--- src/rtl/stall_pkg.sv ---
// Shared types and default parameters for the stall issuer block.
package stall_pkg;

  localparam int ACK_WINDOW_DEF     = 4;
  localparam int TIMEOUT_CYCLES_DEF = 1024;
  localparam int TAG_W_DEF          = 4;

  typedef enum logic [2:0] {
    IDLE,
    PULSE,
    ACKWAIT,
    HOLD,
    FINISH
  } state_t;

  function automatic int max2(input int a, input int b);
    return (a > b) ? a : b;
  endfunction

endpackage

--- src/rtl/stall_issuer_if.sv ---
// Request/ack/completion bundle between a stall requester, the delay counter and the issuer.
interface stall_issuer_if #(
  parameter int TAG_W = stall_pkg::TAG_W_DEF
);

  logic             stallReq;
  logic [TAG_W-1:0] stallTag;
  logic             pcEn;
  logic             delayEn;
  logic             busy;
  logic             doneValid;
  logic [TAG_W-1:0] doneTag;
  logic             timeoutErr;
  logic             ovfErr;

  modport master (
    output stallReq, stallTag, pcEn,
    input  delayEn, busy, doneValid, doneTag, timeoutErr, ovfErr
  );

  modport slave (
    input  stallReq, stallTag, pcEn,
    output delayEn, busy, doneValid, doneTag, timeoutErr, ovfErr
  );

endinterface

--- src/rtl/stall_timer.sv ---
// Saturating cycle counter; o_hit flags that the current enabled cycle is the i_limit-th one.
module stall_timer #(
  parameter int CW = 11
) (
  input  logic          clk,
  input  logic          rst,
  input  logic          i_clear,
  input  logic          i_enable,
  input  logic [CW-1:0] i_limit,
  output logic          o_hit
);

  logic [CW-1:0] r_count;
  logic [CW:0]   w_count_inc;

  always_ff @(posedge clk) begin
    if (rst) begin
      r_count <= '0;
    end else if (i_clear) begin
      r_count <= '0;
    end else if (i_enable && (r_count != '1)) begin
      r_count <= r_count + 1'b1;
    end
  end

  // One bit wider so a saturated count cannot wrap the comparison.
  assign w_count_inc = {1'b0, r_count} + {{CW{1'b0}}, 1'b1};
  assign o_hit       = (w_count_inc >= {1'b0, i_limit});

endmodule

--- src/rtl/stall_issuer.sv ---
// Issues one-cycle stall pulses to the delay counter, tracks its ack/hold phases and
// reports completion, with a single-entry pending slot for requests arriving while busy.
module stall_issuer
  import stall_pkg::*;
#(
  parameter int ACK_WINDOW     = ACK_WINDOW_DEF,
  parameter int TIMEOUT_CYCLES = TIMEOUT_CYCLES_DEF,
  parameter int TAG_W          = TAG_W_DEF
) (
  input  logic          clk,
  input  logic          rst,
  stall_issuer_if.slave bus
);

  localparam int            CW      = $clog2(max2(ACK_WINDOW, TIMEOUT_CYCLES) + 1);
  localparam logic [CW-1:0] ACK_LIM = CW'(ACK_WINDOW);
  localparam logic [CW-1:0] TMO_LIM = CW'(TIMEOUT_CYCLES);

  state_t           r_state, w_state_next;
  logic             r_pend_valid, w_pend_valid_next;
  logic [TAG_W-1:0] r_pend_tag, w_pend_tag_next;
  logic [TAG_W-1:0] r_tag, w_tag_next;
  logic             r_timeout_err, w_timeout_set;
  logic             r_ovf_err, w_ovf_set;
  logic             w_req_taken;
  logic             w_tmr_clear, w_tmr_enable, w_tmr_hit;
  logic [CW-1:0]    w_tmr_limit;

  stall_timer #(.CW(CW)) u_timer (
    .clk      (clk),
    .rst      (rst),
    .i_clear  (w_tmr_clear),
    .i_enable (w_tmr_enable),
    .i_limit  (w_tmr_limit),
    .o_hit    (w_tmr_hit)
  );

  always_ff @(posedge clk) begin
    if (rst) begin
      r_state       <= IDLE;
      r_pend_valid  <= 1'b0;
      r_pend_tag    <= '0;
      r_tag         <= '0;
      r_timeout_err <= 1'b0;
      r_ovf_err     <= 1'b0;
    end else begin
      r_state       <= w_state_next;
      r_pend_valid  <= w_pend_valid_next;
      r_pend_tag    <= w_pend_tag_next;
      r_tag         <= w_tag_next;
      r_timeout_err <= r_timeout_err | w_timeout_set;
      r_ovf_err     <= r_ovf_err | w_ovf_set;
    end
  end

  always_comb begin
    w_state_next      = r_state;
    w_pend_valid_next = r_pend_valid;
    w_pend_tag_next   = r_pend_tag;
    w_tag_next        = r_tag;
    w_timeout_set     = 1'b0;
    w_ovf_set         = 1'b0;
    w_tmr_clear       = 1'b0;
    w_tmr_enable      = 1'b0;
    w_tmr_limit       = ACK_LIM;
    w_req_taken       = 1'b0;

    unique case (r_state)
      IDLE: begin
        if (r_pend_valid) begin
          w_tag_next        = r_pend_tag;
          w_pend_valid_next = 1'b0;
          w_state_next      = PULSE;
        end else if (bus.stallReq) begin
          w_tag_next   = bus.stallTag;
          w_req_taken  = 1'b1;
          w_state_next = PULSE;
        end
      end
      PULSE: begin
        w_tmr_clear  = 1'b1;
        w_state_next = ACKWAIT;
      end
      ACKWAIT: begin
        w_tmr_enable = 1'b1;
        w_tmr_limit  = ACK_LIM;
        if (!bus.pcEn) begin
          w_tmr_clear  = 1'b1;
          w_state_next = HOLD;
        end else if (w_tmr_hit) begin
          w_timeout_set = 1'b1;
          w_state_next  = FINISH;
        end
      end
      HOLD: begin
        w_tmr_enable = 1'b1;
        w_tmr_limit  = TMO_LIM;
        if (bus.pcEn) begin
          w_state_next = FINISH;
        end else if (w_tmr_hit) begin
          w_timeout_set = 1'b1;
          w_state_next  = FINISH;
        end
      end
      FINISH: begin
        w_state_next = IDLE;
      end
      default: begin
        w_state_next = IDLE;
      end
    endcase

    // In IDLE the slot is being drained this cycle, so it can accept a new request.
    if (bus.stallReq && !w_req_taken) begin
      if (!r_pend_valid || (r_state == IDLE)) begin
        w_pend_valid_next = 1'b1;
        w_pend_tag_next   = bus.stallTag;
      end else begin
        w_ovf_set = 1'b1;
      end
    end
  end

  assign bus.delayEn    = (r_state == PULSE);
  assign bus.doneValid  = (r_state == FINISH);
  assign bus.doneTag    = r_tag;
  assign bus.busy       = (r_state != IDLE) || r_pend_valid;
  assign bus.timeoutErr = r_timeout_err;
  assign bus.ovfErr     = r_ovf_err;

endmodule
--- src/flat_wrapper.sv ---
// flat-port wrapper written by rule: the top's interface ports become plain ports
module stall_issuer_flat import stall_pkg::*;
#(
  parameter int ACK_WINDOW     = ACK_WINDOW_DEF,
  parameter int TIMEOUT_CYCLES = TIMEOUT_CYCLES_DEF,
  parameter int TAG_W          = TAG_W_DEF
)
  (clk, rst, bus_stallReq, bus_stallTag, bus_pcEn, bus_delayEn, bus_busy, bus_doneValid, bus_doneTag, bus_timeoutErr, bus_ovfErr);
  stall_issuer_if #(.TAG_W(TAG_W)) bus_i ();
  input  logic clk;
  input  logic rst;
  input wire logic [$bits(bus_i.stallReq)-1:0] bus_stallReq;
  input wire logic [$bits(bus_i.stallTag)-1:0] bus_stallTag;
  input wire logic [$bits(bus_i.pcEn)-1:0] bus_pcEn;
  output wire logic [$bits(bus_i.delayEn)-1:0] bus_delayEn;
  output wire logic [$bits(bus_i.busy)-1:0] bus_busy;
  output wire logic [$bits(bus_i.doneValid)-1:0] bus_doneValid;
  output wire logic [$bits(bus_i.doneTag)-1:0] bus_doneTag;
  output wire logic [$bits(bus_i.timeoutErr)-1:0] bus_timeoutErr;
  output wire logic [$bits(bus_i.ovfErr)-1:0] bus_ovfErr;
  assign bus_i.stallReq = bus_stallReq;
  assign bus_i.stallTag = bus_stallTag;
  assign bus_i.pcEn = bus_pcEn;
  assign bus_delayEn = bus_i.delayEn;
  assign bus_busy = bus_i.busy;
  assign bus_doneValid = bus_i.doneValid;
  assign bus_doneTag = bus_i.doneTag;
  assign bus_timeoutErr = bus_i.timeoutErr;
  assign bus_ovfErr = bus_i.ovfErr;
  stall_issuer #(.ACK_WINDOW(ACK_WINDOW), .TIMEOUT_CYCLES(TIMEOUT_CYCLES), .TAG_W(TAG_W)) u_core (.clk(clk), .rst(rst), .bus(bus_i));
endmodule
--- config.mk ---
export PLATFORM = ihp-sg13g2
export DESIGN_NAME = stall_issuer_flat
export DESIGN_NICKNAME = d
export VERILOG_FILES = /design/src/rtl/stall_pkg.sv /design/src/rtl/stall_issuer_if.sv /design/src/rtl/stall_timer.sv /design/src/rtl/stall_issuer.sv /design/src/flat_wrapper.sv
export SDC_FILE = /design/constraint.sdc
export NUM_CORES = 1
export LEC_CHECK = 0
export ABC_CLOCK_PERIOD_IN_PS = 2600
export BUFFER_PORTS_ARGS = -buffer_cell sg13g2_buf_2
export CAP_MARGIN = 20
export CORE_MARGIN = 35
export CORE_UTILIZATION = 30
export CTS_CLUSTER_DIAMETER = 120
export DETAILED_ROUTE_END_ITERATION = 7
export HOLD_SLACK_MARGIN = 0.1
export REMOVE_ABC_BUFFERS = 1
export SLEW_MARGIN = 0
export SYNTH_ARGS = -nofsm -noshare
export SYNTH_HDL_FRONTEND = slang
export SYNTH_HIERARCHICAL = 1
export SYNTH_SLANG_ARGS = --single-unit
--- constraint.sdc ---
create_clock -name clk -period 2.6 [get_ports clk]
set_clock_uncertainty 0.15 [all_clocks]
set_input_delay 0.13 -clock clk [delete_from_list [all_inputs] [get_ports clk]]
set_output_delay 0.13 -clock clk [all_outputs]
set_load 0.005 [all_outputs]
--- ihp-sg13g2_excerpts/config.mk ---
# From ihp-sg13g2/config.mk (excerpt)
# The design's config.mk overrides what is set with ?=.
export DONT_USE_CELLS += \
sg13g2_lgcp_1 \
sg13g2_sighold \
sg13g2_slgcp_1 \
sg13g2_dfrbp_2
export IO_PLACER_V ?= Metal2
export IO_PLACER_H ?= Metal3
export MIN_ROUTING_LAYER    ?= Metal2
export MAX_ROUTING_LAYER    ?= Metal5
--- ihp-sg13g2_excerpts/tech.lef ---
# From ihp-sg13g2/lef/sg13g2_tech.lef (excerpt)
LAYER Metal1
  TYPE ROUTING ;
  DIRECTION HORIZONTAL ;
  PITCH 0.42 ;
  WIDTH 0.16 ;
END Metal1
LAYER Metal2
  TYPE ROUTING ;
  DIRECTION VERTICAL ;
  PITCH 0.48 ;
  WIDTH 0.20 ;
END Metal2
LAYER Metal3
  TYPE ROUTING ;
  DIRECTION HORIZONTAL ;
  PITCH 0.42 ;
  WIDTH 0.20 ;
END Metal3
LAYER Metal4
  TYPE ROUTING ;
  DIRECTION VERTICAL ;
  PITCH 0.48 ;
  WIDTH 0.20 ;
END Metal4
LAYER Metal5
  TYPE ROUTING ;
  DIRECTION HORIZONTAL ;
  PITCH 0.42 ;
  WIDTH 0.20 ;
END Metal5
# From ihp-sg13g2/lef/sg13g2_stdcell.lef (excerpt)
SITE CoreSite
  CLASS CORE ;
  SIZE 0.48 BY 3.78 ;
END CoreSite
--- ihp-sg13g2_excerpts/setRC.tcl ---
# From ihp-sg13g2/setRC.tcl (excerpt)
# kohm/um and pF/um, for estimates until the routed wires are extracted.
set_layer_rc -layer Metal2 -resistance 2.53519E-03 -capacitance 1.69121E-04
set_layer_rc -layer Metal3 -resistance 1.54329E-03 -capacitance 1.82832E-04
set_layer_rc -layer Metal4 -resistance 6.31424E-04 -capacitance 1.66454E-04
set_layer_rc -layer Metal5 -resistance 6.84051E-04 -capacitance 8.57431E-05
set_wire_rc -signal -resistance 2.07259E-03 -capacitance 1.73072E-04
set_wire_rc -clock -resistance 2.48603E-03 -capacitance 1.44812E-04
--- ihp-sg13g2_excerpts/cells.lib ---
/* An excerpt, not the whole library; the values are those that the flow read. Cells: for some kinds
   of gate, the type with the most instances after synthesis of run 1. It also covers part of the
   worst setup path after synthesis of run 1. Delay tables are given for some arcs of that path, cut
   to the rows and columns near its slews and loads. Other cells, attributes and tables are omitted.
   */
/* ihp-sg13g2/lib/sg13g2_stdcell_typ_1p20V_25C.lib */
library (sg13g2_stdcell_typ_1p20V_25C) {
  delay_model : table_lookup;
  capacitive_load_unit (1,pf);
  leakage_power_unit : "1pW";
  time_unit : "1ns";
  voltage_unit : "1V";
  input_threshold_pct_fall : 50;
  input_threshold_pct_rise : 50;
  nom_temperature : 25;
  nom_voltage : 1.2;
  output_threshold_pct_fall : 50;
  output_threshold_pct_rise : 50;
  slew_lower_threshold_pct_fall : 20;
  slew_lower_threshold_pct_rise : 20;
  slew_upper_threshold_pct_fall : 80;
  slew_upper_threshold_pct_rise : 80;
  operating_conditions (sg13g2_stdcell_typ_1p20V_25C) {
    process : 1;
    temperature : 25;
    voltage : 1.2;
  }
  lu_table_template (TIMING_DELAY_7x7ds1) {
    variable_1 : input_net_transition;
    variable_2 : total_output_net_capacitance;
  }
  cell (sg13g2_a21oi_1) {
    area : 9.072;
    cell_leakage_power : 114.477;
    pin (Y) {
      direction : "output";
      function : "!((A1*A2)+B1)";
      timing () {
        related_pin : "A2";
        timing_sense : negative_unate;
        timing_type : combinational;
        cell_fall (TIMING_DELAY_7x7ds1) {
          index_1 ("0.0186, 0.0966, 0.174, 0.3294");
          index_2 ("0.001, 0.0234, 0.039");
          values ( \
            "0.0437264, 0.138243, 0.202253", \
            "0.0725252, 0.175583, 0.240124", \
            "0.0914559, 0.207923, 0.275062", \
            "0.117786, 0.261257, 0.336195" \
          );
        }
      }
    }
    pin (A1) {
      direction : "input";
      capacitance : 0.00301392;
      rise_capacitance : 0.00298592;
      fall_capacitance : 0.00304192;
    }
    pin (A2) {
      direction : "input";
      capacitance : 0.00304949;
      rise_capacitance : 0.00309582;
      fall_capacitance : 0.00300316;
    }
    pin (B1) {
      direction : "input";
      capacitance : 0.00287829;
      rise_capacitance : 0.0029488;
      fall_capacitance : 0.00280779;
    }
  }
  cell (sg13g2_dfrbpq_1) {
    area : 48.9888;
    cell_leakage_power : 510.516;
    pin (Q) {
      direction : "output";
      function : "IQ";
      timing () {
        related_pin : "CLK";
        timing_sense : non_unate;
        timing_type : rising_edge;
        cell_rise (TIMING_DELAY_7x7ds1) {
          index_1 ("0.0186, 0.0966");
          index_2 ("0.001, 0.0234");
          values ( \
            "0.156312, 0.221556", \
            "0.193883, 0.259702" \
          );
        }
      }
    }
    pin (CLK) {
      direction : "input";
      capacitance : 0.00276968;
      rise_capacitance : 0.00296935;
      fall_capacitance : 0.00253673;
    }
    pin (D) {
      direction : "input";
      capacitance : 0.00141962;
      rise_capacitance : 0.00140953;
      fall_capacitance : 0.00142972;
    }
    pin (RESET_B) {
      direction : "input";
      capacitance : 0.00508666;
      rise_capacitance : 0.00509659;
      fall_capacitance : 0.00507838;
    }
    ff (IQ,IQN) {
      clear : "RESET_B'";
      clocked_on : "CLK";
      next_state : "D";
    }
  }
  cell (sg13g2_inv_1) {
    area : 5.4432;
    cell_leakage_power : 63.0032;
    pin (Y) {
      direction : "output";
      function : "!(A)";
      timing () {
        related_pin : "A";
        timing_sense : negative_unate;
        timing_type : combinational;
        cell_fall (TIMING_DELAY_7x7ds1) {
          index_1 ("0.0186, 0.0966");
          index_2 ("0.001, 0.0234");
          values ( \
            "0.0198838, 0.0721482", \
            "0.0396842, 0.11785" \
          );
        }
      }
    }
    pin (A) {
      direction : "input";
      capacitance : 0.00286745;
      rise_capacitance : 0.0029192;
      fall_capacitance : 0.00281571;
    }
  }
  cell (sg13g2_nand2_1) {
    area : 7.2576;
    pin (Y) {
      direction : "output";
      function : "!(A*B)";
      timing () {
        related_pin : "B";
        timing_sense : negative_unate;
        timing_type : combinational;
        cell_fall (TIMING_DELAY_7x7ds1) {
          index_1 ("0.0966, 0.174, 0.3294");
          index_2 ("0.001, 0.0234");
          values ( \
            "0.0596944, 0.16506", \
            "0.0739712, 0.196359", \
            "0.0923331, 0.247586" \
          );
        }
      }
    }
    pin (A) {
      direction : "input";
      capacitance : 0.00288593;
      rise_capacitance : 0.00292764;
      fall_capacitance : 0.00284422;
    }
    pin (B) {
      direction : "input";
      capacitance : 0.00297812;
      rise_capacitance : 0.00309603;
      fall_capacitance : 0.0028602;
    }
  }
  cell (sg13g2_nor2_1) {
    area : 7.2576;
    cell_leakage_power : 82.9235;
    pin (Y) {
      direction : "output";
      function : "!(A+B)";
    }
    pin (A) {
      direction : "input";
      capacitance : 0.00304068;
      rise_capacitance : 0.00301218;
      fall_capacitance : 0.00306918;
    }
    pin (B) {
      direction : "input";
      capacitance : 0.00291906;
      rise_capacitance : 0.00299277;
      fall_capacitance : 0.00284534;
    }
  }
  cell (sg13g2_o21ai_1) {
    area : 9.072;
    cell_leakage_power : 126.64;
    pin (Y) {
      direction : "output";
      function : "!((A1+A2)*B1)";
      timing () {
        related_pin : "A1";
        timing_sense : negative_unate;
        timing_type : combinational;
        cell_rise (TIMING_DELAY_7x7ds1) {
          index_1 ("0.0186, 0.0966");
          index_2 ("0.001, 0.0234, 0.039");
          values ( \
            "0.0668415, 0.223627, 0.330984", \
            "0.0953483, 0.256032, 0.363672" \
          );
        }
      }
    }
    pin (A1) {
      direction : "input";
      capacitance : 0.00337155;
      rise_capacitance : 0.00346418;
      fall_capacitance : 0.00327892;
    }
    pin (A2) {
      direction : "input";
      capacitance : 0.0033406;
      rise_capacitance : 0.00352754;
      fall_capacitance : 0.00315366;
    }
    pin (B1) {
      direction : "input";
      capacitance : 0.00320963;
      rise_capacitance : 0.00329962;
      fall_capacitance : 0.00311964;
    }
  }
}
# Use of the excerpt's cells after synthesis of run 1
# synth_cells_by_type
cell,count,area_um2
nor2_1,40,290.3
dfrbpq_1,25,1224.7
inv_1,18,98.0
a21oi_1,17,154.2
o21ai_1,15,136.1
nand2_1,13,94.3
types not in the excerpt (25),101,1233.6
all cells,229,3231.2

# Worst setup path after synthesis of run 1, arc by arc
# No wires, ideal clock.
# synth_path_start
path_kind,register to register
launch_clock_arrival_ns,0.0000
# synth_path_arcs
cell,pins,edges,in_slew_ns,load_pF,cell_delay_ns,t_out_ns
dfrbpq_1,CLK -> Q,rise -> rise,0.0000,0.0144,0.1862,0.1862
inv_1,A -> Y,rise -> fall,0.0684,0.0089,0.0568,0.2429
nor2_1,B -> Y,fall -> rise,0.0424,0.0272,0.2006,0.4436
nand2_1,B -> Y,rise -> fall,0.2385,0.0188,0.1898,0.6334
nor2b_1,B_N -> Y,fall -> fall,0.1407,0.0090,0.1241,0.7575
nor2_1,B -> Y,fall -> rise,0.0445,0.0032,0.0561,0.8136
a22oi_1,A2 -> Y,rise -> fall,0.0497,0.0030,0.0690,0.8826
a221oi_1,A2 -> Y,fall -> rise,0.0494,0.0022,0.1418,1.0243
nand3b_1,A_N -> Y,rise -> rise,0.0984,0.0029,0.0945,1.1188
a221oi_1,A1 -> Y,rise -> fall,0.0421,0.0028,0.0705,1.1893
nor3_1,C -> Y,fall -> rise,0.0675,0.0156,0.2037,1.3929
a21oi_1,A2 -> Y,rise -> fall,0.2326,0.0033,0.1143,1.5072
o21ai_1,A1 -> Y,fall -> rise,0.0657,0.0031,0.0990,1.6062
a21oi_1,A2 -> Y,rise -> fall,0.0733,0.0014,0.0658,1.6720
# synth_capture
t_arrival_ns,1.6720
required_time_ns,2.3266
slack_ns,0.6546

==> flow_metrics.env, run 1 <==
export IMPL_cp_data_arrival_time_ns=2.02
export IMPL_cts_max_path_buffers=2
export IMPL_clkLatencyLatePin_ns=0.20
export IMPL_post_synth_top_area_cell="dfrbpq_1"
export IMPL_p_total_mw=0.900
export IMPL_ioPinCount=17
export IMPL_holdCritPathClass="reg2reg"
export IMPL_share_of_the_clock_period_used_by_the_worst_path=0.803
export IMPL_synthesis_instances=229
export IMPL_drc=0
export IMPL_number_of_resized_instances_in_the_post_cts_repair_step=0
export IMPL_final_period_minus_worst_setup_slack_ns=2.09
export IMPL_post_synth_mux_area_share=0.0562
export IMPL_grt_max_degree=9
export IMPL_worstSetupPathType="reg2reg"
export IMPL_io_buffers=16
export IMPL_crit_path_max_fanout=7
export IMPL_dr_total_vias=1614
export IMPL_finalMaxSlewViolations=0
export IMPL_clk_pin_slew_worst_paths_ns=0.05
export IMPL_synth_avg_cell_area_um2=14.1
export IMPL_worst_path_max_delay_cell="nor3_1"
export IMPL_post_synth_main_area_contributors="dfrbpq_1 38%, nor2_1 9.0%, mux2_1 5.6%"
export IMPL_max_cap_violations=0
export IMPL_cts_setup_buffers=0
export IMPL_worst_path_required_ns=2.53
export IMPL_routed_wl_metal4_um=231
export IMPL_synthToLayoutAreaGrowth_pct=18.9
export IMPL_nNetsFinal=315
export IMPL_grt_setup_unrepaired="false"
export IMPL_drt_wirelength_per_cell_um=18.3
export IMPL_xor_xnor_share_of_the_synthesized_area=0.0539
export IMPL_die_area_um2=30200
export IMPL_detail_route_vias_per_cell=5.24
export IMPL_placement_setup_worst_slack_ns=0.539
export IMPL_most_instantiated_cells_after_synthesis="40 x nor2_1, 25 x dfrbpq_1, 18 x inv_1"
export IMPL_nWellTaps=0
export IMPL_p_per_area_nw_per_um2=234
export IMPL_cts_hold_buf=8
export IMPL_finalHoldViolations=0
export IMPL_stdcell_count=308
export IMPL_clock_root_buffer="buf_4"
export IMPL_drt_first_iter_violations=83
export IMPL_post_synth_num_cell_types=31
export IMPL_numCtsBuffers=5
export IMPL_drt_pass1_iter_count=4
export IMPL_worst_slew_pin_transition_ns=0.304
export IMPL_final_antenna_net_count=0
export IMPL_via_count_of_the_first_global_routing_pass=1567
export IMPL_finalWirelength_mm=5.65
export IMPL_cts_tree="built"
export IMPL_synth_simple_gate_area_share=0.280
export IMPL_final_antenna_diode_count=0
export IMPL_gp_routability_congestion=0.485
export IMPL_overflow=0
export IMPL_topRoutingLayerUsed="Metal4"
export IMPL_timing_hold_worst_path_depth=2
export IMPL_netlist_area_um2=3230
export IMPL_grt_first_pass_wirelength_mm=9.19
export IMPL_ctsHtreeMaxLevel=2
export IMPL_postLayoutSetupSlackWorst_ns=0.513
export IMPL_place_detailed_instances=292
export IMPL_die_x_um=174
export IMPL_crit_chain="inv_1 -> nor2_1 -> nand2_1 -> nor2b_1 -> nor2_1 -> a22oi_1 -> a221oi_1 -> nand3b_1 -> a221oi_1 -> nor3_1 -> a21oi_1 -> o21ai_1 -> a21oi_1"
export IMPL_cts_sinks=25
export IMPL_synth_compound_area_frac=0.144
export IMPL_worstSetupStartpointType="flop"
export IMPL_dpl_instance_area_um2=3620
export IMPL_ys_seq_elements=25
export IMPL_share_of_the_yosys_chip_area_belonging_to_registers=0.379
export IMPL_coreArea_um2=10200
export IMPL_fmaxAchievable_ghz=0.479
export IMPL_timing_final_setup_violations=0
export IMPL_postLayoutCellArea_um2=3840
export IMPL_r2r_cells=13
export IMPL_synth_ff_type="dfrbpq_1"
export IMPL_endpoint_kind="flop"
export IMPL_run_status="completed"
export IMPL_fin_tns_setup_ns=0
export IMPL_vdd_drop_max_v=0.00345
export IMPL_synth_most_common_cell="nor2_1"
export IMPL_floorplan_initialDensity=0.317
export IMPL_chipHeight_um=174
export IMPL_rows=26
export IMPL_timing_slew_headroom=0.879
export IMPL_wl_metal2_mm=3.00
export IMPL_grt_antenna_before_repair=0
export IMPL_drive_gt1_frac=0.0812
export IMPL_synthesis_yosys_warnings=5
export IMPL_leakage_power_nw=403
export IMPL_slowest_delay_ns=0.26
export IMPL_gr_usage_all_layers=0.0255
export IMPL_total_half_perimeter_wirelength_after_legalization_and_detailed_placement_mm=4.40
export IMPL_main_combinational_cell_family_by_area_after_synthesis="simple AND/OR/NAND/NOR gates"
export IMPL_max_fanout_violation_count=0
export IMPL_yosysTopAreaCellShare=0.379
export IMPL_metal3WireLength_mm=2.42
## metrics by stage
stage	utilization	hold WS, ns
final	0.377	0.145
after floorplan	-	0.0327
after global routing	0.377	0.172
after CTS	0.377	0.151
after detailed placement	0.355	0.132
after global placement	0.355	0.130
## per-layer routing
metal   vias to the layer above  global-route usage
Metal1                      888                   -
Metal2                      676              0.0648
Metal3                       50              0.0393
Metal4                        0            0.000572
Metal5                        -                   0
## sequential cells by signal (all words and copies together), names as in the netlist
signal,cells
u_core/bus.doneTag,4
u_core/bus.ovfErr,1
u_core/bus.timeoutErr,1
u_core/r_pend_valid,1
u_core/r_state,3
u_core/u_timer/r_count,11
u_core/r_pend_tag,4
## power by group
part / total [mW] / internal, mW / switching [mW]
clock network: 0.168 / 0.0748 / 0.0929
registers: 0.570 / 0.557 / 0.0135
logic: 0.161 / 0.0740 / 0.0873
## layout by cell type (no fill, tap or decap), types with 4 or more instances in the layout
cell           instances
tiehi                 25
buf_1                  9
a21oi_1               17
nand2b_1               8
xnor2_1               10
nand3_1                6
tielo                 25
inv_1                 21
mux2_1                10
dlygate4sd3_1          8
nor2b_1               12
o21ai_1               15
nor2_1                40
dfrbpq_1              25
and2_1                 4
nor3_1                11
buf_4                  5
buf_2                 16
nand2_1               13
a22oi_1                6
a21o_1                 4
## critical path: cells and delay by family (launching register included)
| family | cells | cell delay, ns |
|---|---|---|
| DFF | 1 | 0.22 |
| buffers and inverters | 1 | 0.07 |
| and+or+nand+nor | 6 | 0.86 |
| AOI/OAI and AO/OA | 6 | 0.65 |
## cell type report
class                      instances  area, um2
clock inverter                     3       16.3
timing repair buffer              33        341
sequential                        25       1220
tie                               50        363
multi-input combinational        174       1730
inverter                          18       98.0
fill                             690       6350
clock buffer                       5       72.6
## cells by family after synthesis
logic type,after synthesis
flip-flops,25
multiplexers,10
buffers and inverters,27
AND/OR/NAND/NOR,106
AO/OA/AOI/OAI,46
XOR/XNOR,12
other,3
## path summary, 6_finish.rpt
path | from | to | slack, ns
min | u_core/bus.timeoutErr | u_core/bus.timeoutErr | 0.14
max reg2reg | u_core/r_state[1] | u_core/r_state[1] | 0.51
max | u_core/r_state[1] | u_core/r_state[1] | 0.51
min reg2reg | u_core/bus.timeoutErr | u_core/bus.timeoutErr | 0.14
(Power assumes the default switching activity.)
==> run 2, diff against run 1 <==
--- a/config.mk
+++ b/config.mk
@@ -5,7 +5,7 @@
 export SDC_FILE = /design/constraint.sdc
 export NUM_CORES = 1
 export LEC_CHECK = 0
-export ABC_CLOCK_PERIOD_IN_PS = 2600
+export ABC_CLOCK_PERIOD_IN_PS = 1900
 export BUFFER_PORTS_ARGS = -buffer_cell sg13g2_buf_2
 export CAP_MARGIN = 20
 export CORE_MARGIN = 35
==> constraint.sdc (replaced) <==
create_clock -name clk -period 1.9 [get_ports clk]
set_clock_uncertainty 0.15 [all_clocks]
set_input_delay 0.095 -clock clk [delete_from_list [all_inputs] [get_ports clk]]
set_output_delay 0.095 -clock clk [all_outputs]
set_load 0.005 [all_outputs]
==> flow_metrics.env, run 2 (synthesis gave the netlist of run 1 again) <==
export IMPL_run_status="completed"
export IMPL_gp_routability_congestion=0.486
export IMPL_chipHeight_um=174
export IMPL_grt_max_degree=9
export IMPL_regMostFlops="u_core/u_timer/r_count"
export IMPL_worst_slew_pin_transition_ns=0.289
export IMPL_clk_pin_slew_worst_paths_ns=0.05
export IMPL_p_total_mw=1.23
export IMPL_drt_wirelength_per_cell_um=17.5
export IMPL_die_area_um2=30200
export IMPL_mostFrequentLayoutCell="nor2_1"
export IMPL_fin_tns_setup_ns=0
export IMPL_grt_setup_unrepaired="true"
export IMPL_overflow=0
export IMPL_numCtsBuffers=5
export IMPL_gr_usage_all_layers=0.0252
export IMPL_p_per_area_nw_per_um2=313
export IMPL_drive_gt1_frac=0.110
export IMPL_worstSetupPathType="reg2reg"
export IMPL_dr_total_vias=1591
export IMPL_detail_route_vias_per_cell=5.00
export IMPL_ioPinCount=17
export IMPL_final_antenna_diode_count=0
export IMPL_cts_sinks=25
export IMPL_final_period_minus_worst_setup_slack_ns=1.79
export IMPL_cts_tree="built"
export IMPL_dpl_instance_area_um2=3670
export IMPL_r2r_cells=12
export IMPL_finalWirelength_mm=5.58
export IMPL_nWellTaps=0
export IMPL_floorplan_initialDensity=0.317
export IMPL_fmaxAchievable_ghz=0.557
export IMPL_clock_root_buffer="buf_4"
export IMPL_share_of_the_clock_period_used_by_the_worst_path=0.944
export IMPL_grt_antenna_before_repair=0
export IMPL_worstSetupStartpointType="flop"
export IMPL_clkLatencyLatePin_ns=0.20
export IMPL_die_x_um=174
export IMPL_place_detailed_instances=299
export IMPL_grt_first_pass_wirelength_mm=9.03
export IMPL_worst_hold_slack_across_all_endpoints_ns=0.147
export IMPL_drt_first_iter_violations=66
export IMPL_nNetsFinal=325
export IMPL_postLayoutCellArea_um2=3940
export IMPL_drc=0
export IMPL_timing_hold_worst_path_depth=2
export IMPL_stdcell_count=318
export IMPL_ctsHtreeMaxLevel=2
export IMPL_endpoint_kind="flop"
export IMPL_final_antenna_net_count=0
export IMPL_via_count_of_the_first_global_routing_pass=1597
export IMPL_leakage_power_nw=401
export IMPL_total_half_perimeter_wirelength_after_legalization_and_detailed_placement_mm=4.40
export IMPL_drt_pass1_iter_count=4
export IMPL_crit_path_max_fanout=5
export IMPL_worst_path_required_ns=1.83
export IMPL_holdCritPathClass="reg2reg"
export IMPL_coreArea_um2=10200
export IMPL_finalMaxSlewViolations=0
export IMPL_finalHoldViolations=0
export IMPL_timing_final_setup_violations=0
export IMPL_cts_max_path_buffers=2
export IMPL_cp_data_arrival_time_ns=1.73
export IMPL_vdd_drop_max_v=0.00471
export IMPL_nFillCells=673
export IMPL_most_common_layout_cells="39 x nor2_1, 25 x tiehi, 25 x tielo, 23 x dfrbpq_1"
export IMPL_largest_register_ffs=11
export IMPL_io_buffers=16
export IMPL_synthToLayoutAreaGrowth_pct=22.0
export IMPL_timing_slew_headroom=0.885
export IMPL_max_fanout_violation_count=0
export IMPL_max_cap_violations=0
export IMPL_rows=26
run 2: cell count changes in the layout (fill, tap and decap cells not counted):
cell      change
dfrbpq_2      +2
nor2_1        -1
nor2b_1       -1
buf_2         +5
buf_4         +1
nor2b_2       +1
nor2_2        +1
dfrbpq_1      -2
buf_1         +4
run 2: per-stage QoR:
stage	worst slack, ns	utilization
floorplan	-0.0887	-
global placement	-0.00799	0.360
detailed placement	0.00390	0.360
CTS	0.0769	0.383
global route	0.000133	0.387
finish	0.106	0.387
run 2: metal layers:
layer | part of all wire | vias to the layer above | track usage | wire, um
Metal1 | - | 913 | - | -
Metal4 | 0.032 | 0 | 0 | 181
Metal5 | 0 | - | 0 | 0
Metal2 | 0.52 | 650 | 0.0601 | 2900
Metal3 | 0.45 | 28 | 0.0426 | 2500
run 2: path summary, 6_finish.rpt:
path | start | to | slack [ns]
max | u_core/u_timer/r_count[1] | u_core/r_state[2] | 0.11
min | u_core/bus.timeoutErr | u_core/bus.timeoutErr | 0.15
max reg2reg | u_core/u_timer/r_count[1] | u_core/r_state[2] | 0.11
min reg2reg | u_core/bus.timeoutErr | u_core/bus.timeoutErr | 0.15
run 2: critical path, cell delays in order (launching register included):
cell and delay (ns):
dfrbpq_1 0.20, nand4_1 0.11, buf_4 0.11, nor3_2 0.12
mux2_1 0.19, o21ai_1 0.10, nand4_1 0.16, a221oi_1 0.12
nor3_1 0.07, buf_2 0.10, o21ai_1 0.09, nor2b_2 0.12
nor3_1 0.04
run 2: area by class of cell:
| type | instances | area, um2 | area share |
|---|---|---|---|
| clock inverters | 3 | 16.3 | 0.00414 |
| repair buffers | 43 | 430 | 0.109 |
| clock buffers | 5 | 72.6 | 0.0184 |
| multi-input cells | 174 | 1730 | 0.440 |
| tie cells | 50 | 363 | 0.0921 |
| inverters | 18 | 98.0 | 0.0249 |
| flip-flops and latches | 25 | 1230 | 0.312 |
run 2: repair_timing:
item	CTS	global route
setup buffers	1	2
hold buffers	8	0
setup endpoints to repair	2	4
pin swaps	1	4
hold endpoints to repair	18	0
resized for setup	0	9
run 2: where the power goes:
part	switching (mW)	internal [mW]
sequential	0.0172	0.763
combinational	0.125	0.102
clock	0.125	0.102
total	0.267	0.967
==> run 3, diff against run 2 <==
--- a/config.mk
+++ b/config.mk
@@ -5,14 +5,15 @@
 export SDC_FILE = /design/constraint.sdc
 export NUM_CORES = 1
 export LEC_CHECK = 0
-export ABC_CLOCK_PERIOD_IN_PS = 1900
-export BUFFER_PORTS_ARGS = -buffer_cell sg13g2_buf_2
+export ABC_CLOCK_PERIOD_IN_PS = 2100
 export CAP_MARGIN = 20
 export CORE_MARGIN = 35
 export CORE_UTILIZATION = 30
 export CTS_CLUSTER_DIAMETER = 120
 export DETAILED_ROUTE_END_ITERATION = 7
+export DONT_BUFFER_PORTS = 1
 export HOLD_SLACK_MARGIN = 0.1
+export PLACE_DENSITY_LB_ADDON = 0.3
 export REMOVE_ABC_BUFFERS = 1
 export SLEW_MARGIN = 0
 export SYNTH_ARGS = -nofsm -noshare
==> constraint.sdc (replaced) <==
create_clock -name clk -period 2.1 [get_ports clk]
set_clock_uncertainty 0.15 [all_clocks]
set_input_delay 0.105 -clock clk [delete_from_list [all_inputs] [get_ports clk]]
set_output_delay 0.105 -clock clk [all_outputs]
set_load 0.005 [all_outputs]
==> flow_metrics.env, run 3 (synthesis gave the netlist of run 1 again) <==
export IMPL_grt_max_degree=18
export IMPL_p_per_area_nw_per_um2=291
export IMPL_placement_setup_worst_slack_ns=0.0247
export IMPL_topRoutingLayerUsed="Metal4"
export IMPL_leakage_power_nw=410
export IMPL_largest_register_ffs=11
export IMPL_max_cap_violations=0
export IMPL_timing_final_setup_violations=0
export IMPL_slowest_delay_ns=0.22
export IMPL_share_of_the_clock_period_used_by_the_worst_path=0.881
export IMPL_nWellTaps=0
export IMPL_coreArea_um2=10200
export IMPL_die_area_um2=30200
export IMPL_cts_sinks=25
export IMPL_worstSetupStartpointType="flop"
export IMPL_fin_tns_setup_ns=0
export IMPL_path_delay_family="simple AND/OR/NAND/NOR gates"
export IMPL_finalMaxSlewViolations=0
export IMPL_nFillCells=684
export IMPL_metal3WireLength_mm=2.48
export IMPL_drc=0
export IMPL_rows=26
export IMPL_grt_first_pass_wirelength_mm=8.73
export IMPL_holdCritPathClass="in2reg"
export IMPL_nNetsFinal=303
export IMPL_overflow=0
export IMPL_place_detailed_instances=277
export IMPL_io_buffers=0
export IMPL_gr_usage_all_layers=0.0243
export IMPL_cts_tree="built"
export IMPL_endpoint_kind="flop"
export IMPL_regMostFlops="u_core/u_timer/r_count"
export IMPL_drt_wirelength_per_cell_um=18.0
export IMPL_numCtsBuffers=5
export IMPL_p_total_mw=1.09
export IMPL_die_x_um=174
export IMPL_sequential_cell_area_um2=1230
export IMPL_drt_pass1_iter_count=4
export IMPL_finalWirelength_mm=5.34
export IMPL_detail_route_vias_per_cell=5.11
export IMPL_finalHoldViolations=0
export IMPL_vdd_drop_max_v=0.00242
export IMPL_dr_total_vias=1513
export IMPL_mostFrequentLayoutCell="nor2_1"
export IMPL_worst_slew_pin_transition_ns=0.239
export IMPL_clock_root_buffer="buf_4"
export IMPL_crit_path_max_fanout=6
export IMPL_routed_wl_metal4_um=73
export IMPL_crit_chain="nand4_1 -> buf_1 -> nor3_2 -> buf_1 -> nor2_1 -> o21ai_1 -> nand4_1 -> a221oi_1 -> nor3_2 -> o21ai_1 -> nor2b_1 -> nor3_1"
export IMPL_grt_antenna_before_repair=0
export IMPL_multiInputGateArea_um2=1730
export IMPL_final_period_minus_worst_setup_slack_ns=1.85
export IMPL_clkLatencyLatePin_ns=0.20
export IMPL_worst_path_required_ns=2.03
export IMPL_chipHeight_um=174
export IMPL_worst_hold_slack_across_all_endpoints_ns=0.124
export IMPL_grt_setup_unrepaired="false"
export IMPL_worstSetupPathType="reg2reg"
export IMPL_max_fanout_violation_count=0
export IMPL_cp_data_arrival_time_ns=1.78
export IMPL_synthToLayoutAreaGrowth_pct=15.6
export IMPL_floorplan_initialDensity=0.317
export IMPL_wl_metal2_mm=2.79
export IMPL_ioPinCount=17
export IMPL_ctsHtreeMaxLevel=2
export IMPL_gp_routability_congestion=0.486
export IMPL_worst_path_max_delay_cell="dfrbpq_2"
export IMPL_worstPathBufferInverterCount=2
export IMPL_via_count_of_the_first_global_routing_pass=1522
export IMPL_stdcell_count=296
export IMPL_final_antenna_net_count=0
export IMPL_drive_gt1_frac=0.0372
export IMPL_clk_pin_slew_worst_paths_ns=0.05
export IMPL_total_half_perimeter_wirelength_after_legalization_and_detailed_placement_mm=4.17
export IMPL_fmaxAchievable_ghz=0.541
export IMPL_final_antenna_diode_count=0
export IMPL_drt_first_iter_violations=49
export IMPL_postLayoutSetupSlackWorst_ns=0.250
export IMPL_most_common_layout_cells="40 x nor2_1, 25 x tiehi, 25 x tielo, 24 x dfrbpq_1, 21 x inv_1"
export IMPL_run_status="completed"
export IMPL_timing_slew_headroom=0.905
export IMPL_cts_max_path_buffers=2
[run 3: cell count changes in the layout (fill, tap and decap cells not counted), sizes merged]
cell | previous run | this run
buf | 40 | 18
[run 3: report_power, final]
| part | switching, mW | internal [mW] |
|---|---|---|
| clock | 0.107 | 0.0924 |
| sequential | 0.0182 | 0.690 |
| combinational | 0.100 | 0.0769 |
[run 3: path summary, 6_finish.rpt]
path | start | endpoint | slack, ns | cells after the start
setup / recovery | u_core/u_timer/r_count[3] | u_core/r_state[2] | 0.25 | 12
hold / removal | bus_pcEn | u_core/u_timer/r_count[10] | 0.12 | 5
setup reg to reg | u_core/u_timer/r_count[3] | u_core/r_state[2] | 0.25 | 12
hold reg to reg | u_core/bus.ovfErr | u_core/bus.ovfErr | 0.16 | 2
[run 3: final cells by class]
class	instances	area share
Timing Repair Buffer	21	0.0603
Tie cell	50	0.0972
Clock inverter	3	0.00437
Sequential cell	25	0.328
Clock buffer	5	0.0194
Multi-Input combinational cell	174	0.464
Inverter	18	0.0262
[run 3: timing repair]
action	4_1_cts	5_1_grt
hold buffers	8	0
setup buffers	0	1
resized for setup	0	2
endpoints found under the setup margin	0	4
hold endpoints to repair	17	0
[run 3: per-stage QoR]
step	instance area [um2]	util
detailed placement	3480	0.342
finish	3730	0.366
global route	3730	0.366
CTS	3700	0.363
floorplan	3410	-
global placement	3480	0.342
[run 3: tightest hold or removal path: stages]
cell	delay, ns
nor3_1	0.02
a21oi_1	0.04
nor2_1	0.03
or2_1	0.14
a21oi_1	0.06
[run 3: routing by layer]
layer | vias to the layer above | global-route usage
Metal3 | 8 | 0.0419
Metal2 | 635 | 0.0566
Metal1 | 870 | -
Metal4 | 0 | 0
Metal5 | - | 0
